===== src/rtl/opcode_scheduler_if.sv =====
`default_nettype none
// ============================================================================
//  Module      : opcode_scheduler_if
//  Description : Parser-side and CPU-side bus bundle for opcode_scheduler.
//                The master modport is the environment (parser + CPU); the
//                slave modport is the scheduler itself.
//  Revision    : 1.0  initial release
// ============================================================================
interface opcode_scheduler_if #(
    parameter int DATA   = 32,
    parameter int OPCODE = 16,
    parameter int DEPTH  = 16
);
    localparam int CW = $clog2(DEPTH) + 1;

    logic              i_p_valid;
    logic [OPCODE-1:0] i_p_opcode;
    logic [DATA-1:0]   i_p_data;
    logic              i_p_err;
    logic              i_p_eol;
    logic              o_p_stall;
    logic              o_cpu_valid;
    logic [OPCODE-1:0] o_cpu_opcode;
    logic [DATA-1:0]   o_cpu_data;
    logic              i_cpu_ready;
    logic              o_line_done;
    logic              o_line_err;
    logic [1:0]        o_err_code;
    logic [CW-1:0]     o_count;

    modport master (
        output i_p_valid, i_p_opcode, i_p_data, i_p_err, i_p_eol, i_cpu_ready,
        input  o_p_stall, o_cpu_valid, o_cpu_opcode, o_cpu_data,
               o_line_done, o_line_err, o_err_code, o_count
    );

    modport slave (
        input  i_p_valid, i_p_opcode, i_p_data, i_p_err, i_p_eol, i_cpu_ready,
        output o_p_stall, o_cpu_valid, o_cpu_opcode, o_cpu_data,
               o_line_done, o_line_err, o_err_code, o_count
    );
endinterface
`default_nettype wire


===== src/rtl/opcode_scheduler.sv =====
`default_nettype none
// ============================================================================
//  Module      : opcode_scheduler
//  Description : Line-commit FIFO between parser and CPU execute stage.
//                Entries of a line are written speculatively and only become
//                visible to the CPU once the line ends cleanly; an error or
//                overflow rolls the write pointer back to the last commit.
//  Revision    : 1.0  initial release
// ============================================================================
module opcode_scheduler #(
    parameter int DATA   = 32,
    parameter int OPCODE = 16,
    parameter int DEPTH  = 16
) (
    input  wire logic         i_clk,
    input  wire logic         i_rst,
    input  wire logic         i_en,
    opcode_scheduler_if.slave bus
);
    localparam int AW = $clog2(DEPTH);
    localparam int PW = AW + 1;
    localparam logic [PW-1:0] PTR_ONE   = PW'(1);
    localparam logic [PW-1:0] PTR_DEPTH = PW'(DEPTH);
    localparam logic [1:0]    ERR_NONE  = 2'd0;
    localparam logic [1:0]    ERR_PARSE = 2'd1;
    localparam logic [1:0]    ERR_OVF   = 2'd2;

    typedef enum logic [0:0] {
        COLLECT = 1'b0,
        DISCARD = 1'b1
    } state_t;

    logic [OPCODE-1:0] mem_opcode [DEPTH];
    logic [DATA-1:0]   mem_data   [DEPTH];

    state_t            state, state_nx;
    logic [PW-1:0]     wr_ptr, wr_ptr_nx;
    logic [PW-1:0]     cm_ptr, cm_ptr_nx;
    logic [PW-1:0]     rd_ptr;
    logic [1:0]        err_code, err_code_nx;
    logic              line_done, line_done_nx;
    logic              line_err, line_err_nx;
    logic              wr_en;
    logic              full, empty, load;
    logic              cpu_valid;
    logic [OPCODE-1:0] cpu_opcode;
    logic [DATA-1:0]   cpu_data;

    // Full/empty come from registered pointers only, so a same-cycle CPU read
    // never makes room for a write that arrives while full.
    assign full  = (wr_ptr - rd_ptr) == PTR_DEPTH;
    assign empty = (rd_ptr == cm_ptr);
    assign load  = !empty && (!cpu_valid || bus.i_cpu_ready);

    // Line collection: speculative writes, commit on eol, rollback on error/overflow.
    always_comb begin
        state_nx     = state;
        wr_ptr_nx    = wr_ptr;
        cm_ptr_nx    = cm_ptr;
        err_code_nx  = err_code;
        line_done_nx = 1'b0;
        line_err_nx  = 1'b0;
        wr_en        = 1'b0;
        case (state)
            COLLECT: begin
                if (bus.i_p_err || (bus.i_p_valid && full)) begin
                    wr_ptr_nx   = cm_ptr;
                    err_code_nx = bus.i_p_err ? ERR_PARSE : ERR_OVF;
                    // An eol in the same cycle closes the failed line at once.
                    if (bus.i_p_eol) begin
                        line_err_nx = 1'b1;
                    end else begin
                        state_nx = DISCARD;
                    end
                end else begin
                    if (bus.i_p_valid) begin
                        wr_en     = 1'b1;
                        wr_ptr_nx = wr_ptr + PTR_ONE;
                    end
                    if (bus.i_p_eol) begin
                        cm_ptr_nx    = wr_ptr_nx;
                        line_done_nx = 1'b1;
                        err_code_nx  = ERR_NONE;
                    end
                end
            end
            default: begin
                if (bus.i_p_eol) begin
                    line_err_nx = 1'b1;
                    state_nx    = COLLECT;
                end
            end
        endcase
    end

    // Collection state, pointers and error code register.
    always_ff @(posedge i_clk or posedge i_rst) begin
        if (i_rst) begin
            state    <= COLLECT;
            wr_ptr   <= '0;
            cm_ptr   <= '0;
            err_code <= ERR_NONE;
        end else if (i_en) begin
            state    <= state_nx;
            wr_ptr   <= wr_ptr_nx;
            cm_ptr   <= cm_ptr_nx;
            err_code <= err_code_nx;
        end
    end

    // Status pulses last exactly one enabled cycle.
    always_ff @(posedge i_clk or posedge i_rst) begin
        if (i_rst) begin
            line_done <= 1'b0;
            line_err  <= 1'b0;
        end else begin
            line_done <= i_en && line_done_nx;
            line_err  <= i_en && line_err_nx;
        end
    end

    // Entry storage; never reset, contents are qualified by the pointers.
    always_ff @(posedge i_clk) begin
        if (i_en && wr_en) begin
            mem_opcode[wr_ptr[AW-1:0]] <= bus.i_p_opcode;
            mem_data[wr_ptr[AW-1:0]]   <= bus.i_p_data;
        end
    end

    // Show-ahead output register: refill whenever empty or being accepted.
    always_ff @(posedge i_clk or posedge i_rst) begin
        if (i_rst) begin
            rd_ptr     <= '0;
            cpu_valid  <= 1'b0;
            cpu_opcode <= '0;
            cpu_data   <= '0;
        end else if (i_en) begin
            if (load) begin
                cpu_opcode <= mem_opcode[rd_ptr[AW-1:0]];
                cpu_data   <= mem_data[rd_ptr[AW-1:0]];
                cpu_valid  <= 1'b1;
                rd_ptr     <= rd_ptr + PTR_ONE;
            end else if (cpu_valid && bus.i_cpu_ready) begin
                cpu_valid <= 1'b0;
            end
        end
    end

    assign bus.o_p_stall    = full;
    assign bus.o_cpu_valid  = cpu_valid;
    assign bus.o_cpu_opcode = cpu_opcode;
    assign bus.o_cpu_data   = cpu_data;
    assign bus.o_line_done  = line_done;
    assign bus.o_line_err   = line_err;
    assign bus.o_err_code   = err_code;
    assign bus.o_count      = wr_ptr - rd_ptr;

endmodule
`default_nettype wire

===== src/flat_wrapper.sv =====
// flat-port wrapper written by rule: the top's interface ports become plain ports
module opcode_scheduler_flat 
#(
    parameter int DATA   = 32,
    parameter int OPCODE = 16,
    parameter int DEPTH  = 16
)
  (i_clk, i_rst, i_en, bus_i_p_valid, bus_i_p_opcode, bus_i_p_data, bus_i_p_err, bus_i_p_eol, bus_i_cpu_ready, bus_o_p_stall, bus_o_cpu_valid, bus_o_cpu_opcode, bus_o_cpu_data, bus_o_line_done, bus_o_line_err, bus_o_err_code, bus_o_count);
  opcode_scheduler_if #(.DATA(DATA), .OPCODE(OPCODE), .DEPTH(DEPTH)) bus_i ();
  input  wire logic i_clk;
  input  wire logic i_rst;
  input  wire logic i_en;
  input wire logic [$bits(bus_i.i_p_valid)-1:0] bus_i_p_valid;
  input wire logic [$bits(bus_i.i_p_opcode)-1:0] bus_i_p_opcode;
  input wire logic [$bits(bus_i.i_p_data)-1:0] bus_i_p_data;
  input wire logic [$bits(bus_i.i_p_err)-1:0] bus_i_p_err;
  input wire logic [$bits(bus_i.i_p_eol)-1:0] bus_i_p_eol;
  input wire logic [$bits(bus_i.i_cpu_ready)-1:0] bus_i_cpu_ready;
  output wire logic [$bits(bus_i.o_p_stall)-1:0] bus_o_p_stall;
  output wire logic [$bits(bus_i.o_cpu_valid)-1:0] bus_o_cpu_valid;
  output wire logic [$bits(bus_i.o_cpu_opcode)-1:0] bus_o_cpu_opcode;
  output wire logic [$bits(bus_i.o_cpu_data)-1:0] bus_o_cpu_data;
  output wire logic [$bits(bus_i.o_line_done)-1:0] bus_o_line_done;
  output wire logic [$bits(bus_i.o_line_err)-1:0] bus_o_line_err;
  output wire logic [$bits(bus_i.o_err_code)-1:0] bus_o_err_code;
  output wire logic [$bits(bus_i.o_count)-1:0] bus_o_count;
  assign bus_i.i_p_valid = bus_i_p_valid;
  assign bus_i.i_p_opcode = bus_i_p_opcode;
  assign bus_i.i_p_data = bus_i_p_data;
  assign bus_i.i_p_err = bus_i_p_err;
  assign bus_i.i_p_eol = bus_i_p_eol;
  assign bus_i.i_cpu_ready = bus_i_cpu_ready;
  assign bus_o_p_stall = bus_i.o_p_stall;
  assign bus_o_cpu_valid = bus_i.o_cpu_valid;
  assign bus_o_cpu_opcode = bus_i.o_cpu_opcode;
  assign bus_o_cpu_data = bus_i.o_cpu_data;
  assign bus_o_line_done = bus_i.o_line_done;
  assign bus_o_line_err = bus_i.o_line_err;
  assign bus_o_err_code = bus_i.o_err_code;
  assign bus_o_count = bus_i.o_count;
  opcode_scheduler #(.DATA(DATA), .OPCODE(OPCODE), .DEPTH(DEPTH)) u_core (.i_clk(i_clk), .i_rst(i_rst), .i_en(i_en), .bus(bus_i));
endmodule

===== config.mk =====
export PLATFORM = ihp-sg13g2
export DESIGN_NAME = opcode_scheduler_flat
export DESIGN_NICKNAME = d
export VERILOG_FILES = /design/src/rtl/opcode_scheduler_if.sv /design/src/rtl/opcode_scheduler.sv /design/src/flat_wrapper.sv
export SDC_FILE = /design/constraint.sdc
export NUM_CORES = 1
export LEC_CHECK = 0
export BUFFER_PORTS_ARGS = -buffer_cell sg13g2_buf_2
export CAP_MARGIN = 20
export CORE_MARGIN = 30
export CORE_UTILIZATION = 35
export CTS_CLUSTER_DIAMETER = 150
export DETAILED_ROUTE_END_ITERATION = 16
export SLEW_MARGIN = 10
export SYNTH_ARGS = -nofsm -noshare
export SYNTH_HDL_FRONTEND = slang
export SYNTH_SLANG_ARGS = --single-unit

===== constraint.sdc =====
create_clock -name i_clk -period 3.2 [get_ports i_clk]
set_input_delay 0.16 -clock i_clk [delete_from_list [all_inputs] [get_ports i_clk]]
set_output_delay 0.16 -clock i_clk [all_outputs]
set_load 0.05 [all_outputs]

* Yosys cells after proc, flatten, opt, wreduce, memory -nomap -nowiden
Memory sizes are Yosys's and may differ from the RTL's. A register that Yosys moved wholly into a read port is not among the register bits.
Index checks and enable logic that the tools add are counted.
** Storage, ports and cells
- Register bits after elaboration :: 21
- Latch bits :: 0
- RAM bits :: 768
- ROM bits :: 0
- Bits of input ports :: 55
- Output and inout bits :: 59
- Logic and storage cells :: 54
- Memories :: 2
** Operators by class
- Add/sub/neg operators :: 3
- Multipliers :: 0
- Divide/modulo/power cells :: 0
- Order comparisons :: 0
- Equality and inequality tests :: 2
- Shift operators :: 0
- Muxes and demuxes :: 20
- Bitwise gates (word level) :: 2
- Reductions and logical operators :: 17
** Memory list
- u_core.mem_data :: words 16, bits a word 32, read ports 1, clocked after memory_dff 1, write ports 1, line opcode_scheduler.sv:34 : logic [DATA-1:0] mem_data [DEPTH];
- u_core.mem_opcode :: words 16, bits a word 16, read ports 1, clocked after memory_dff 1, write ports 1, line opcode_scheduler.sv:33 : logic [OPCODE-1:0] mem_opcode [DEPTH];
** Operator list (count)
- 1-bit 2-to-1 mux :: 15
- 5-bit by 1-bit adder with 5-bit output, second input constant :: 2
- 5-bit 2-to-1 mux :: 2
- 1-bit logical AND :: 6
- 2-bit 2-to-1 mux :: 3
- 2-bit AND reduction :: 3
- 5-bit equality test :: 1
- 5-bit equality test, second input constant :: 1
- 5-bit subtractor :: 1
- 4-bit AND reduction :: 1
- 2-bit nonzero test :: 2
- 3-bit AND reduction :: 1
- 1-bit zero test :: 2
- 1-bit logical OR :: 2
- 1-bit NOT :: 2

* Longest topological paths before layout
Gate-level depths: netlist of run 1.
- Word-level depth :: 9
- Mapped depth :: 13
- Depth with buffers taken out :: 7

* Worst setup path after synthesis of run 1
Ideal clock, no wire load.
- Path kind :: register to register
- Start :: reg u_core.wr_ptr[0]
- End :: mem u_core.mem_data[9][11]
- Setup time :: 122 ps
- Data arrival time :: 1618 ps
- Slack :: 1460 ps
- Stages on the path, launching flop included :: 14
- Path buffers :: 6
- Period minus slack after synthesis :: 1740 ps
- Cells stage by stage :: dfrbpq_1 > buf_16 > nand2b_2 > nor3_2 > nor4_1 > nor4_2 > buf_8 > nor2_2 > buf_8 > nor4_2 > buf_4 > buf_8 > buf_16 > mux2_1
** Between the ends
- Longest elaborated chain between the ends :: 9
** RTL lines
- start, declared :: line opcode_scheduler.sv:37 : logic [PW-1:0] wr_ptr, wr_ptr_nx;
- start signal, assigned :: line opcode_scheduler.sv:105 : wr_ptr <= wr_ptr_nx;
- 5-bit subtractor :: line opcode_scheduler.sv:51 : assign full = (wr_ptr - rd_ptr) == PTR_DEPTH;
- 5-bit equality test :: line opcode_scheduler.sv:51
- via bus_o_p_stall :: line flat_wrapper.sv:19 : output wire logic [$bits(bus_i.o_p_stall)-1:0] bus_o_p_stall;
- 1-bit logical AND :: line opcode_scheduler.sv:66 : if (bus.i_p_err || (bus.i_p_valid && full)) begin
- 1-bit logical OR :: line opcode_scheduler.sv:66
- 1-bit 2-to-1 mux :: line opcode_scheduler.sv:66
- 1-bit 2-to-1 mux :: line opcode_scheduler.sv:64 : case (state)
- 1-bit logical AND :: line opcode_scheduler.sv:124 : if (i_en && wr_en) begin
- 1-bit 2-to-1 mux :: line opcode_scheduler.sv:124
- 1-bit 2-to-1 mux (implied by the code) :: line opcode_scheduler.sv:126 : mem_data[wr_ptr[AW-1:0]] <= bus.i_p_data;
- end, declared :: line opcode_scheduler.sv:34
The timed path passes the listed nets, and every way through them passes these cells.

* Worst setup path in the final report of run 1
- Start :: reg u_core.rd_ptr[0]
- End :: reg u_core.cpu_opcode[6] (netlist: u_core.bus.o_cpu_opcode[6]), read port of u_core.mem_opcode
** Between the ends
- Longest elaborated chain between the ends :: 4
** RTL lines
- start, declared :: line opcode_scheduler.sv:39 : logic [PW-1:0] rd_ptr;
- start signal, assigned :: line opcode_scheduler.sv:142 : rd_ptr <= rd_ptr + PTR_ONE;
- 5-bit equality test :: line opcode_scheduler.sv:52 : assign empty = (rd_ptr == cm_ptr);
- 1-bit zero test :: line opcode_scheduler.sv:53 : assign load = !empty && (!cpu_valid || bus.i_cpu_ready);
- 1-bit logical AND :: line opcode_scheduler.sv:53
- 2-bit AND reduction (no line)
- end, declared :: line opcode_scheduler.sv:46 : logic [OPCODE-1:0] cpu_opcode;
Several ways; a longest one is shown, not always the timed one.
A chain may end at the register's enable or synchronous reset.

==> reports/qor.txt, run 1 <==
STA
--------------------------------------------------------------------------------------------
Final hold slack                                                                      123 ps
Unrepaired setup endpoints after global routing                                        false
Worst-margin pin slew                                                                 927 ps
Crit share post-route                                                                  87.6%
Max-slew headroom at the worst pin                                                     63.0%
Setup ws final                                                                        397 ps
Setup tns final                                                                         0 ps
Final count of negative-setup-slack endpoints                                              0
Number of slew-limit violations in the final report                                        0
Final hold violation count                                                                 0
Max-fanout violation count                                                                 1
Achievable Freq                                                                      357 MHz
Final Critical Period                                                                2800 ps
Final clock skew                                                                     14.1 ps

FINISH
--------------------------------------------------------------------------------------------
Share of cells above drive strength 1                                                  8.65%
Ant diodes                                                                                 0
End-of-flow core utilization                                                           41.4%
Leading cell type in the layout, fill and taps excluded                             dfrbpq_1
Net count of the finished layout                                                        3496
Synth-to-Final Area Change                                                             17.8%
Commonest non-fill, non-tap cells in the layout                                 837 x dfrbpq_1, 822 x mux2_1, 768 x tiehi, 292 x buf_1, 240 x mux4_1
Fill cell count                                                                        11220

GRT
--------------------------------------------------------------------------------------------
Total GRT Usage                                                                        6.47%
Via count of the first global-routing pass                                             23343
Maximum number of pins on one net before global-route repair                              17
First-pass GRT wire length                                                         190000 um
Initial antenna violation count                                                            1
Global-route congestion overflow total                                                     0

SETUP PATH
--------------------------------------------------------------------------------------------
Setup slack, reg-to-reg                                                               400 ps
Endpoint of the most critical register-to-register path                         u_core.bus.o_cpu_opcode[6]$_DFFE_PP0P_
Worst endpoint required time                                                         3450 ps
Crit end category                                                                       flop
Stages on the worst setup path                                                             8
Worst-path cell chain                                                           buf_1 -> buf_1 -> buf_1 -> buf_1 -> buf_1 -> mux4_1 -> mux4_1 -> mux2_1
Critical R2R Launch                                                             u_core.rd_ptr[0]$_DFFE_PP0P_
Register-to-Register Path Depth                                                            8
Slowest library cell on the worst path                                                 buf_1
Max Fanout on Critical Path                                                                8
Count of buffering cells on the critical path with inverters included                      5
Cell occurring most often along the worst timing path                                  buf_1
Timing startpoint of the critical path                                          u_core.rd_ptr[0]$_DFFE_PP0P_
Highest cell delay on the worst timing path                                           410 ps
Element type at the critical path start                                                 flop
Arrival @ worst endpoint                                                             3050 ps
Class of the most critical setup path                                           flop to flop
Top delay family on crit path                                                   buffers and inverters
Setup crit end                                                                  u_core.bus.o_cpu_opcode[6]$_DFFE_PP0P_

STATUS
--------------------------------------------------------------------------------------------
Result of the run                                                               finished with violations
Failing checks                                                                  max-fanout violations

CLOCK NETWORK
--------------------------------------------------------------------------------------------
Clock root buffer master                                                              buf_16
Setup bufs post-CTS                                                                        0
Total of hold buffers inserted after clock tree synthesis                                 49
Clock transition at the registers of the reported paths                                30 ps
Inserted Clock Buffers                                                                   122
CTS tree                                                                                done
Resized Gates After CTS                                                                    0
Number of sinks on the clock net                                                         837
Clock H-tree levels                                                                        4
Maximum clock insertion buffer count                                                       3
Insertion delay of the later-clocked pin in the worst-skew pair                       370 ps

FLOORPLAN
--------------------------------------------------------------------------------------------
Starting Density                                                                       35.2%
Well Taps                                                                                  0
Top-level port count                                                                     114
Die outline width                                                                     507 um
Area of the die                                                                 258000 sq um
Vertical die dimension                                                                507 um
Rows                                                                                     118
Area of the core                                                                199000 sq um

SYNTH
--------------------------------------------------------------------------------------------
Combinational family with the most area after synthesis                         multiplexers
Share of synthesized area occupied by flip-flops and latches                           58.5%
Basic-gate share of the synthesized area counting and, or, nand and nor cells          1.24%
Biggest area consumer among synthesized cells                                       dfrbpq_1
Share of the synthesized netlist area taken by xor and xnor gates                     0.476%
Complex-gate fraction of the synthesized area                                         0.430%
Synth unique cells                                                                        36
Yosys Warn Count                                                                           1
Area contributors post-synth                                                    dfrbpq_1 59%, mux2_1 21%, mux4_1 13%
Mean cell area of the mapped netlist                                              30.1 sq um
Multiplexer share of the synthesized area                                              34.3%
Flip-flop cell with the highest count after synthesis                               dfrbpq_1
Post-synthesis instance area                                                     70100 sq um
Register bit total from synthesis                                                        837
Yosys top cell area share                                                              58.5%
Synthesized netlist cell count                                                          2330

PLACEMENT
--------------------------------------------------------------------------------------------
Worst slack at placement                                                              345 ps
Placer's final routability congestion estimate                                         0.482
Number of port buffers                                                                   113
Detail Placement HPWL                                                               95400 um

POWER
--------------------------------------------------------------------------------------------
Leakage                                                                              7900 nW
Power density of the placed cells                                                482 nW/um^2
Power after layout                                                                  0.0397 W
Worst voltage drop across the vdd grid                                               6.73 mV

MIN PATH
--------------------------------------------------------------------------------------------
Hold Path Stages                                                                           3
Hold WC Path Type                                                               input port to flop

ROUTING
--------------------------------------------------------------------------------------------
Number of remaining DRC errors                                                             0
Final antenna-violating net count                                                          0
DRC marker count from the first detailed-route iteration                                 847
Via count of the routed design                                                         20710
First-pass iteration count of the detailed router                                          5
Routed length per instance                                                           37.7 um
Final routed wirelength across all metal layers                                    130000 um
Detail-routed via count per cell                                                        6.01

JOB
--------------------------------------------------------------------------------------------
Max-cap violations                                                                         0

==> metal layers <==
metal	vias to the layer above	track usage, %	wire [um]
Metal2	9512	15.5	69000
Metal5	-	0	14
Metal4	2	0.0642	1890
Metal1	10981	-	-
Metal3	215	10.8	59100
==> state kept, by name (all words and copies together) (netlist names) <==
signal / count
u_core.bus.o_cpu_valid: 1
u_core.bus.o_line_err: 1
u_core.bus.o_cpu_data: 32
u_core.state: 1
u_core.mem_opcode: 256
u_core.mem_data: 512
u_core.bus.o_line_done: 1
u_core.bus.o_err_code: 2
u_core.cm_ptr: 5
u_core.rd_ptr: 5
u_core.bus.o_cpu_opcode: 16
u_core.wr_ptr: 5
==> logic make-up after synthesis <==
| kind of cell | count (synthesis) |
|---|---|
| mux | 1062 |
| flops | 837 |
| buf+inv | 290 |
| simple gates | 86 |
| compound gates | 31 |
| xor+xnor | 23 |
| other cells | 1 |
==> metrics by stage <==
| stage | instances | area (sq um) |
|---|---|---|
| after floorplan | 3097 | 75600 |
| after global placement | 3267 | 75800 |
| after CTS | 3446 | 82500 |
| final | 3447 | 82500 |
| after detailed placement | 3267 | 75800 |
| after global routing | 3447 | 82500 |
==> worst register-to-register path, delay by kind of cell, from the launching register on <==
| family | cells | stage delay, ps |
|---|---|---|
| buffers and inverters | 5 | 1790 |
| flip-flops | 1 | 250 |
| multiplexers | 3 | 640 |
==> synth_stat cells (10+ instances only) <==
library cell and count:
dfrbpq_1 837, mux2_1 822, mux4_1 240, buf_1 164, buf_2 46, buf_8 29, buf_4 23, buf_16 18
nand2_1 15, a21oi_1 12, o21ai_1 12, xor2_1 12, xnor2_1 11, inv_1 10, nor2_1 10
==> how the worst min path moves through the flow <==
stage,from,end,slack (ps)
final,bus_i_p_valid,u_core.cm_ptr[0]$_DFFE_PP0P_,120
after global routing,bus_i_p_valid,u_core.bus.o_err_code[0]$_DFFE_PP0P_,8
after CTS,bus_i_p_data[6],u_core.mem_data[6][6]$_DFFE_PP_,10
after detailed placement,u_core.bus.o_cpu_opcode[11]$_DFFE_PP0P_,u_core.bus.o_cpu_opcode[11]$_DFFE_PP0P_,310
after global placement,u_core.state$_DFFE_PP0P_,u_core.state$_DFFE_PP0P_,310
after floorplan,bus_i_p_eol,u_core.state$_DFFE_PP0P_,240
==> cell type report <==
class	instances	area, sq um	share of cell area, %
sequential	837	41000	49.7
multi-input combinational	1202	25600	31.0
clock buffer	130	5880	7.12
tie	768	5570	6.75
timing repair buffer	500	4470	5.41
inverter	10	54.4	0.0659
==> report_power, final <==
group	internal [W]	switching, W	total (W)
sequential	0.0197	0.00145	0.0211
clock	0.00587	0.00310	0.00897
combinational	0.00603	0.00362	0.00965
total	0.0316	0.00816	0.0397
(Power assumes the default switching activity.)
==> inputs of run 2 (changes only) <==
CORE_ASPECT_RATIO = 0.9   (was default)
HOLD_SLACK_MARGIN = 0.15   (was default)
REMOVE_ABC_BUFFERS = 1   (was default)
==> run 2 against run 1 <==
The run still ends with max-fanout violations unresolved. Final cell count is 0.20% higher. Clock power barely moved. Setup slack gained 150 ps. Sequential share of layout area about the same. Non-clock buffer count is 7 higher. Register-to-register slack gained 150 ps. Combinational power about the same. Fmax up 5.6%. Global-route usage decreased by 0.063 points. Hold slack gained 76 ps. Routed wire length shrank 0.73%. Critical endpoint is now u_core.mem_data[15][22]$_DFFE_PP_. Largest cell class unchanged.
==> reports/qor.txt, run 2 (synthesis gave the netlist of run 1 again) <==
GRT
------------------------------------------------------------------------------------
Global-route congestion overflow total                                             0   unchanged
Initial antenna violation count                                                    1   unchanged
GR Metal3 Demand/Resource                                                      11.8%   was 10.8%
First-pass GRT wire length                                                 189000 um   was 190000 um
Global-route Metal4 utilization                                                   0%   was 0.0642%
Global routing Metal2 resource utilization                                     13.9%   was 15.5%
Via count of the first global-routing pass                                     23510   was 23343
Maximum number of pins on one net before global-route repair                      17   unchanged
Top Usage Layer GRT                                                           Metal2   unchanged
Total GRT Usage                                                                6.41%   was 6.47%

SETUP PATH
------------------------------------------------------------------------------------
Top delay family on crit path                                           buffers and inverters   unchanged
Count of buffering cells on the critical path with inverters included              4   was 5
Class of the most critical setup path                                   flop to flop   unchanged
Worst-path cell chain                                                   buf_1 -> nor2b_2 -> nor3_2 -> nor4_1 -> nor4_2 -> o21ai_1 -> buf_1 -> nor3_1 -> buf_1 -> buf_1 -> mux2_1   was buf_1 -> buf_1 -> buf_1 -> buf_1 -> buf_1 -> mux4_1 -> mux4_1 -> mux2_1
Slowest library cell on the worst path                                        nor4_2   was buf_1
Endpoint of the most critical register-to-register path                 u_core.mem_data[15][22]$_DFFE_PP_   was u_core.bus.o_cpu_opcode[6]$_DFFE_PP0P_
Max Fanout on Critical Path                                                        8   unchanged
Crit end category                                                               flop   unchanged
Setup slack, reg-to-reg                                                       540 ps   was 400 ps
Critical R2R Launch                                                     u_core.rd_ptr[1]$_DFFE_PP0P_   was u_core.rd_ptr[0]$_DFFE_PP0P_
Cell occurring most often along the worst timing path                          buf_1   unchanged
Setup crit end                                                          u_core.mem_data[15][22]$_DFFE_PP_   was u_core.bus.o_cpu_opcode[6]$_DFFE_PP0P_
Element type at the critical path start                                         flop   unchanged
Register-to-Register Path Depth                                                   11   was 8
Stages on the worst setup path                                                    11   was 8
Arrival @ worst endpoint                                                     2880 ps   was 3050 ps
Timing startpoint of the critical path                                  u_core.rd_ptr[1]$_DFFE_PP0P_   was u_core.rd_ptr[0]$_DFFE_PP0P_
Highest cell delay on the worst timing path                                   350 ps   was 410 ps
Worst endpoint required time                                                 3430 ps   was 3450 ps

STA
------------------------------------------------------------------------------------
Number of slew-limit violations in the final report                                0   unchanged
Max-fanout violation count                                                         1   unchanged
Final clock skew                                                             11.2 ps   was 14.1 ps
Final count of negative-setup-slack endpoints                                      0   unchanged
Achievable Freq                                                              377 MHz   was 357 MHz
Unrepaired setup endpoints after global routing                                false   unchanged
Crit share post-route                                                          83.0%   was 87.6%
Final Critical Period                                                        2660 ps   was 2800 ps
Max-slew headroom at the worst pin                                             71.0%   was 63.0%
Final hold violation count                                                         0   unchanged
Worst-margin pin slew                                                         728 ps   was 927 ps

FINISH
------------------------------------------------------------------------------------
Synth-to-Final Area Change                                                     17.8%   about the same
Leading cell type in the layout, fill and taps excluded                     dfrbpq_1   unchanged
Flip-flop count of the largest register after layout                             512   unchanged
End-of-flow core utilization                                                   41.4%   about the same
Commonest non-fill, non-tap cells in the layout                         837 x dfrbpq_1, 822 x mux2_1, 768 x tiehi, 294 x buf_1, 240 x mux4_1   was 837 x dfrbpq_1, 822 x mux2_1, 768 x tiehi, 292 x buf_1, 240 x mux4_1
Share of cells above drive strength 1                                          8.69%   was 8.65%
Final non-filler cell total                                                     3454   was 3447
Net count of the finished layout                                                3503   was 3496
Ant diodes                                                                         0   unchanged

FLOORPLAN
------------------------------------------------------------------------------------
Well Taps                                                                          0   unchanged
Top-level port count                                                             114   unchanged
Rows                                                                             112   was 118
Starting Density                                                               35.1%   was 35.2%
Area of the die                                                         258000 sq um   about the same
Die outline width                                                             532 um   was 507 um
Vertical die dimension                                                        484 um   was 507 um
Area of the core                                                        200000 sq um   was 199000 sq um

ROUTING
------------------------------------------------------------------------------------
Routed length per instance                                                   37.4 um   was 37.7 um
Final routed wirelength across all metal layers                            129000 um   was 130000 um
Detail-routed via count per cell                                                5.98   was 6.01
DRC marker count from the first detailed-route iteration                         604   was 847
First-pass iteration count of the detailed router                                  4   was 5
Via count of the routed design                                                 20656   was 20710
Number of remaining DRC errors                                                     0   unchanged
Final antenna-violating net count                                                  0   unchanged

MIN PATH
------------------------------------------------------------------------------------
Hold WC Path Type                                                       input port to flop   unchanged

PLACEMENT
------------------------------------------------------------------------------------
Detail Placement HPWL                                                       95600 um   was 95400 um
Inst Count DP                                                                   3271   was 3267
Placer's final routability congestion estimate                                 0.478   was 0.482
Number of port buffers                                                           113   unchanged

CLOCK NETWORK
------------------------------------------------------------------------------------
Maximum clock insertion buffer count                                               3   unchanged
Clock root buffer master                                                      buf_16   unchanged
Clock H-tree levels                                                                4   unchanged
Inserted Clock Buffers                                                           122   unchanged
Insertion delay of the later-clocked pin in the worst-skew pair               360 ps   was 370 ps
Number of sinks on the clock net                                                 837   unchanged
Clock transition at the registers of the reported paths                        30 ps   about the same
CTS tree                                                                        done   unchanged

POWER
------------------------------------------------------------------------------------
Power after layout                                                          0.0397 W   about the same
Worst voltage drop across the vdd grid                                       5.38 mV   was 6.73 mV
Power density of the placed cells                                        481 nW/um^2   was 482 nW/um^2
Leakage                                                                      7900 nW   about the same

JOB
------------------------------------------------------------------------------------
Max-cap violations                                                                 0   unchanged

STATUS
------------------------------------------------------------------------------------
Result of the run                                                       finished with violations   unchanged
Failing checks                                                          max-fanout violations   unchanged

==> run 2: changes by cell type in the layout (fill, tap and decap cells not counted), sizes merged <==
cell,previous run,this run
dlygate4sd3,50,53
buf,580,584
==> run 2: timing repair <==
action                                 in CTS  in global routing
setup buffers                               0                  0
endpoints found under the hold margin     373                  0
gates resized for setup                     0                  0
hold buffers                               53                  0
==> run 2: area by class of cell <==
class,instances,area (sq um)
sequential,837,41000
clock buffer,130,5880
fill,11328,117000
tie,768,5570
timing repair buffer,507,4500
inverter,10,54.4
multi-input combinational,1202,25600
==> run 2: tightest hold or removal path, stage by stage <==
cell    delay (ps)
buf_2           70
buf_1          140
mux2_1         140
==> run 2: how the worst min path moves through the flow <==
stage | start | slack [ps] | cells after the start | to
floorplan | i_en | 230 | 1 | u_core.state$_DFFE_PP0P_
global placement | u_core.bus.o_err_code[1]$_DFFE_PP0P_ | 290 | 2 | u_core.bus.o_err_code[1]$_DFFE_PP0P_
detailed placement | u_core.bus.o_err_code[1]$_DFFE_PP0P_ | 300 | 2 | u_core.bus.o_err_code[1]$_DFFE_PP0P_
CTS | bus_i_p_data[18] | 160 | 3 | u_core.mem_data[6][18]$_DFFE_PP_
global route | bus_i_p_data[18] | 170 | 3 | u_core.mem_data[6][18]$_DFFE_PP_
finish | bus_i_p_data[18] | 200 | 3 | u_core.mem_data[6][18]$_DFFE_PP_
==> run 2: power by group <==
| part | internal [W] | total (W) | switching, W |
|---|---|---|---|
| Sequential | 0.0197 | 0.0211 | 0.00142 |
| Clock | 0.00587 | 0.00899 | 0.00311 |
| Combinational | 0.00604 | 0.00965 | 0.00361 |
==> run 2: layer usage <==
layer | share of wire (%) | wire (um)
Metal3 | 50 | 64400
Metal2 | 50 | 64000
Metal4 | 0.53 | 686
Metal5 | 0.023 | 30
==> run 2: through the flow <==
stage	instance area (sq um)	hold slack [ps]	setup WS (ps)	setup TNS, ps
2_1_floorplan	72200	232	-6820	-4718470
3_3_place_gp	75800	292	527	0
3_5_place_dp	75800	299	505	0
4_1_cts	82600	157	533	0
5_1_grt	82600	172	323	0
6_report	82600	199	545	0
==> inputs of run 3 (changes only) <==
ABC_AREA = 1   (was default)
clock period = 2.4 ns   (was 3.2 ns; I/O delays follow)
==> run 3 against run 2 <==
The flow still finishes with violations (max-fanout violations). Critical path depth grew 2. Non-clock buffer count grew 604. Register-to-register slack lost 410 ps.
==> reports/qor.txt, run 3 <==
ROUTING
------------------------------------------------------------------------------
DRC marker count from the first detailed-route iteration                  2535   was 604
Detail-routed via count per cell                                          6.22   was 5.98
Routed length per instance                                             32.0 um   was 37.4 um
First-pass iteration count of the detailed router                            5   was 4
Via count of the routed design                                           40751   was 20656
Final antenna-violating net count                                            0   unchanged
Final routed wirelength across all metal layers                      210000 um   was 129000 um
Number of remaining DRC errors                                               0   unchanged

FINISH
------------------------------------------------------------------------------
Area taken by flip-flops and latches                               41000 sq um   unchanged
Flip-flop count of the largest register after layout                       512   unchanged
Net count of the finished layout                                          6605   was 3503
Ant diodes                                                                   0   unchanged
Share of cells above drive strength 1                                    9.18%   was 8.69%
Leading cell type in the layout, fill and taps excluded                nand2_1   was dfrbpq_1
Multi-input combinational cell area                                32500 sq um   was 25600 sq um
Synth-to-Final Area Change                                               16.1%   was 17.8%
Fill cell count                                                          14574   was 11328
Commonest non-fill, non-tap cells in the layout                   1541 x nand2_1, 837 x dfrbpq_1, 771 x nand4_1, 768 x tiehi, 747 x buf_1   was 837 x dfrbpq_1, 822 x mux2_1, 768 x tiehi, 294 x buf_1, 240 x mux4_1

FLOORPLAN
------------------------------------------------------------------------------
Area of the die                                                   296000 sq um   was 258000 sq um
Top-level port count                                                       114   unchanged
Die outline width                                                       570 um   was 532 um
Vertical die dimension                                                  519 um   was 484 um
Starting Density                                                         35.2%   was 35.1%
Rows                                                                       121   was 112
Well Taps                                                                    0   unchanged
Area of the core                                                  233000 sq um   was 200000 sq um

STA
------------------------------------------------------------------------------
Worst-margin pin slew                                                   680 ps   was 728 ps
Setup ws final                                                          140 ps   was 545 ps
Final hold violation count                                                   0   unchanged
Unrepaired setup endpoints after global routing                          false   unchanged
Achievable Freq                                                        442 MHz   was 377 MHz
Max-fanout violation count                                                   1   unchanged
Final count of negative-setup-slack endpoints                                0   unchanged
Final hold slack                                                        282 ps   was 199 ps
Final Critical Period                                                  2260 ps   was 2660 ps
Number of slew-limit violations in the final report                          0   unchanged
Final clock skew                                                       14.9 ps   was 11.2 ps
Crit share post-route                                                    94.2%   was 83.0%
Max-slew headroom at the worst pin                                       72.9%   was 71.0%

STATUS
------------------------------------------------------------------------------
Result of the run                                                 finished with violations   unchanged
Failing checks                                                    max-fanout violations   unchanged

POWER
------------------------------------------------------------------------------
Power density of the placed cells                                  590 nW/um^2   was 481 nW/um^2
Worst voltage drop across the vdd grid                                 22.0 mV   was 5.38 mV
Leakage                                                                9040 nW   was 7900 nW
Power after layout                                                    0.0561 W   was 0.0397 W

SETUP PATH
------------------------------------------------------------------------------
Worst endpoint required time                                           2640 ps   was 3430 ps
Timing startpoint of the critical path                            u_core.rd_ptr[0]$_DFFE_PP0P_   was u_core.rd_ptr[1]$_DFFE_PP0P_
Class of the most critical setup path                             flop to flop   unchanged
Arrival @ worst endpoint                                               2500 ps   was 2880 ps
Crit end category                                                         flop   unchanged
Max Fanout on Critical Path                                                  8   unchanged
Critical R2R Launch                                               u_core.rd_ptr[0]$_DFFE_PP0P_   was u_core.rd_ptr[1]$_DFFE_PP0P_
Element type at the critical path start                                   flop   unchanged

GRT
------------------------------------------------------------------------------
Maximum number of pins on one net before global-route repair                17   unchanged
Global-route congestion overflow total                                       0   unchanged
First-pass GRT wire length                                           311000 um   was 189000 um
Total GRT Usage                                                          8.90%   was 6.41%
Initial antenna violation count                                              3   was 1
Via count of the first global-routing pass                               40843   was 23510

SYNTH
------------------------------------------------------------------------------
Leading post-synthesis cells by instance count                    1541 x nand2_1, 837 x dfrbpq_1, 771 x nand4_1   was 837 x dfrbpq_1, 822 x mux2_1, 240 x mux4_1
Yosys top cell area share                                                50.1%   was 58.5%
Biggest area consumer among synthesized cells                         dfrbpq_1   unchanged
Synth unique cells                                                          31   was 36
Flip-flop cell with the highest count after synthesis                 dfrbpq_1   unchanged
Synthesized netlist cell count                                            5180   was 2330
Post-synthesis instance area                                       81900 sq um   was 70100 sq um
Cell with the most instances after synthesis                           nand2_1   was dfrbpq_1
Register bit total from synthesis                                          837   unchanged
Mean cell area of the mapped netlist                                15.8 sq um   was 30.1 sq um
Area contributors post-synth                                      dfrbpq_1 50%, nand2_1 14%, nand4_1 10%   was dfrbpq_1 59%, mux2_1 21%, mux4_1 13%
Share of synthesized area occupied by flip-flops and latches             50.1%   was 58.5%
Yosys Warn Count                                                             1   unchanged

MIN PATH
------------------------------------------------------------------------------
Min-delay src                                                     u_core.mem_data[5][8]$_DFFE_PP_   was bus_i_p_data[18]
Hold WC Path Type                                                 flop to flop   was input port to flop

CLOCK NETWORK
------------------------------------------------------------------------------
Setup bufs post-CTS                                                          0   unchanged
Number of sinks on the clock net                                           837   unchanged
Clock root buffer master                                                buf_16   unchanged
Maximum clock insertion buffer count                                         3   unchanged
Inserted Clock Buffers                                                     122   unchanged
Clock transition at the registers of the reported paths                  30 ps   about the same
Insertion delay of the later-clocked pin in the worst-skew pair         370 ps   was 360 ps
Clock H-tree levels                                                          4   unchanged
CTS tree                                                                  done   unchanged

PLACEMENT
------------------------------------------------------------------------------
Detail Placement HPWL                                                159000 um   was 95600 um
Worst slack at placement                                                178 ps   was 505 ps
Placer's final routability congestion estimate                           0.482   was 0.478
Number of port buffers                                                     113   unchanged

JOB
------------------------------------------------------------------------------
Max-cap violations                                                           0   unchanged

-- run 3: cell types whose count changed in the layout (fill, tap and decap cells not counted), moves of 49 or more --
cell,delta
a21oi_1,+162
a22oi_1,+50
buf_1,+453
buf_2,+98
mux2_1,-821
mux4_1,-240
nand2_1,+1526
nand2_2,+152
nand2b_1,+290
nand3_1,+390
nand4_1,+771
nor2_1,+49
o21ai_1,+79
-- run 3: path summary, 6_finish.rpt --
kind                                                               to  slack, ps  cells after the start
worst min-delay path                  u_core.mem_data[5][8]$_DFFE_PP_        280                      2
min in group asynchronous       u_core.bus.o_cpu_data[26]$_DFFE_PP0P_        330                      2
max in group asynchronous                    u_core.state$_DFFE_PP0P_       1550                      5
worst max register to register   u_core.bus.o_cpu_data[3]$_DFFE_PP0P_        140                     13
worst max-delay path             u_core.bus.o_cpu_data[3]$_DFFE_PP0P_        140                     13
worst min register to register        u_core.mem_data[5][8]$_DFFE_PP_        280                      2
-- run 3: final cells by class --
cell class,count,area share [%]
sequential,837,43.1
multi-input combinational,3656,34.2
timing repair buffer,1111,10.3
clock buffer,130,6.18
tie,768,5.86
inverter,54,0.342
-- run 3: metal layers --
layer | wire length, um | part of all wire [%] | GRT usage [%]
Metal2 | 99900 | 48 | 20.1
Metal3 | 101000 | 48 | 15.7
Metal4 | 8640 | 4.1 | 0.159
Metal5 | 613 | 0.29 | 0.0316
-- run 3: metrics by stage --
step,instance area (sq um),setup TNS (ps),std cells,utilization [%]
2_1_floorplan,79400,-9854790,5315,-
3_3_place_gp,88300,0,6371,37.9
3_5_place_dp,88300,0,6371,37.9
4_1_cts,95100,0,6556,40.8
5_1_grt,95100,0,6556,40.8
6_report,95100,0,6556,40.8
-- run 3: what timing repair did --
action,CTS,global route
setup endpoints to repair,0,1
hold buffers,55,0
hold endpoints to repair,524,0
gates resized for setup,0,1
-- run 3: worst max-delay path: stages, from the launching register on --
cell	delay (ps)
dfrbpq_1	240
buf_2	180
buf_1	210
buf_1	220
buf_1	220
buf_1	260
buf_1	230
o21ai_1	120
a21oi_1	80
a221oi_1	50
nor2_1	70
o21ai_1	70
a21oi_1	100
a21o_1	90
-- run 3: cell families (layout without fill, tap and decap cells) --
| family | after synthesis | in the layout | share of synthesized area, % |
|---|---|---|---|
| compound gates | 409 | 409 | 5.14 |
| simple gates | 3231 | 3231 | 34.3 |
| other cells | 1 | 768 | 0.00886 |
| xor+xnor | 15 | 15 | 0.266 |
| buf+inv | 686 | 1295 | 10.2 |
| flops | 837 | 837 | 50.1 |
| mux | 1 | 1 | 0.0221 |
-- run 3: power breakdown --
part	internal, W	switching, W	total (W)
logic	0.00553	0.0110	0.0166
registers	0.0257	0.00173	0.0274
clock network	0.00782	0.00429	0.0121
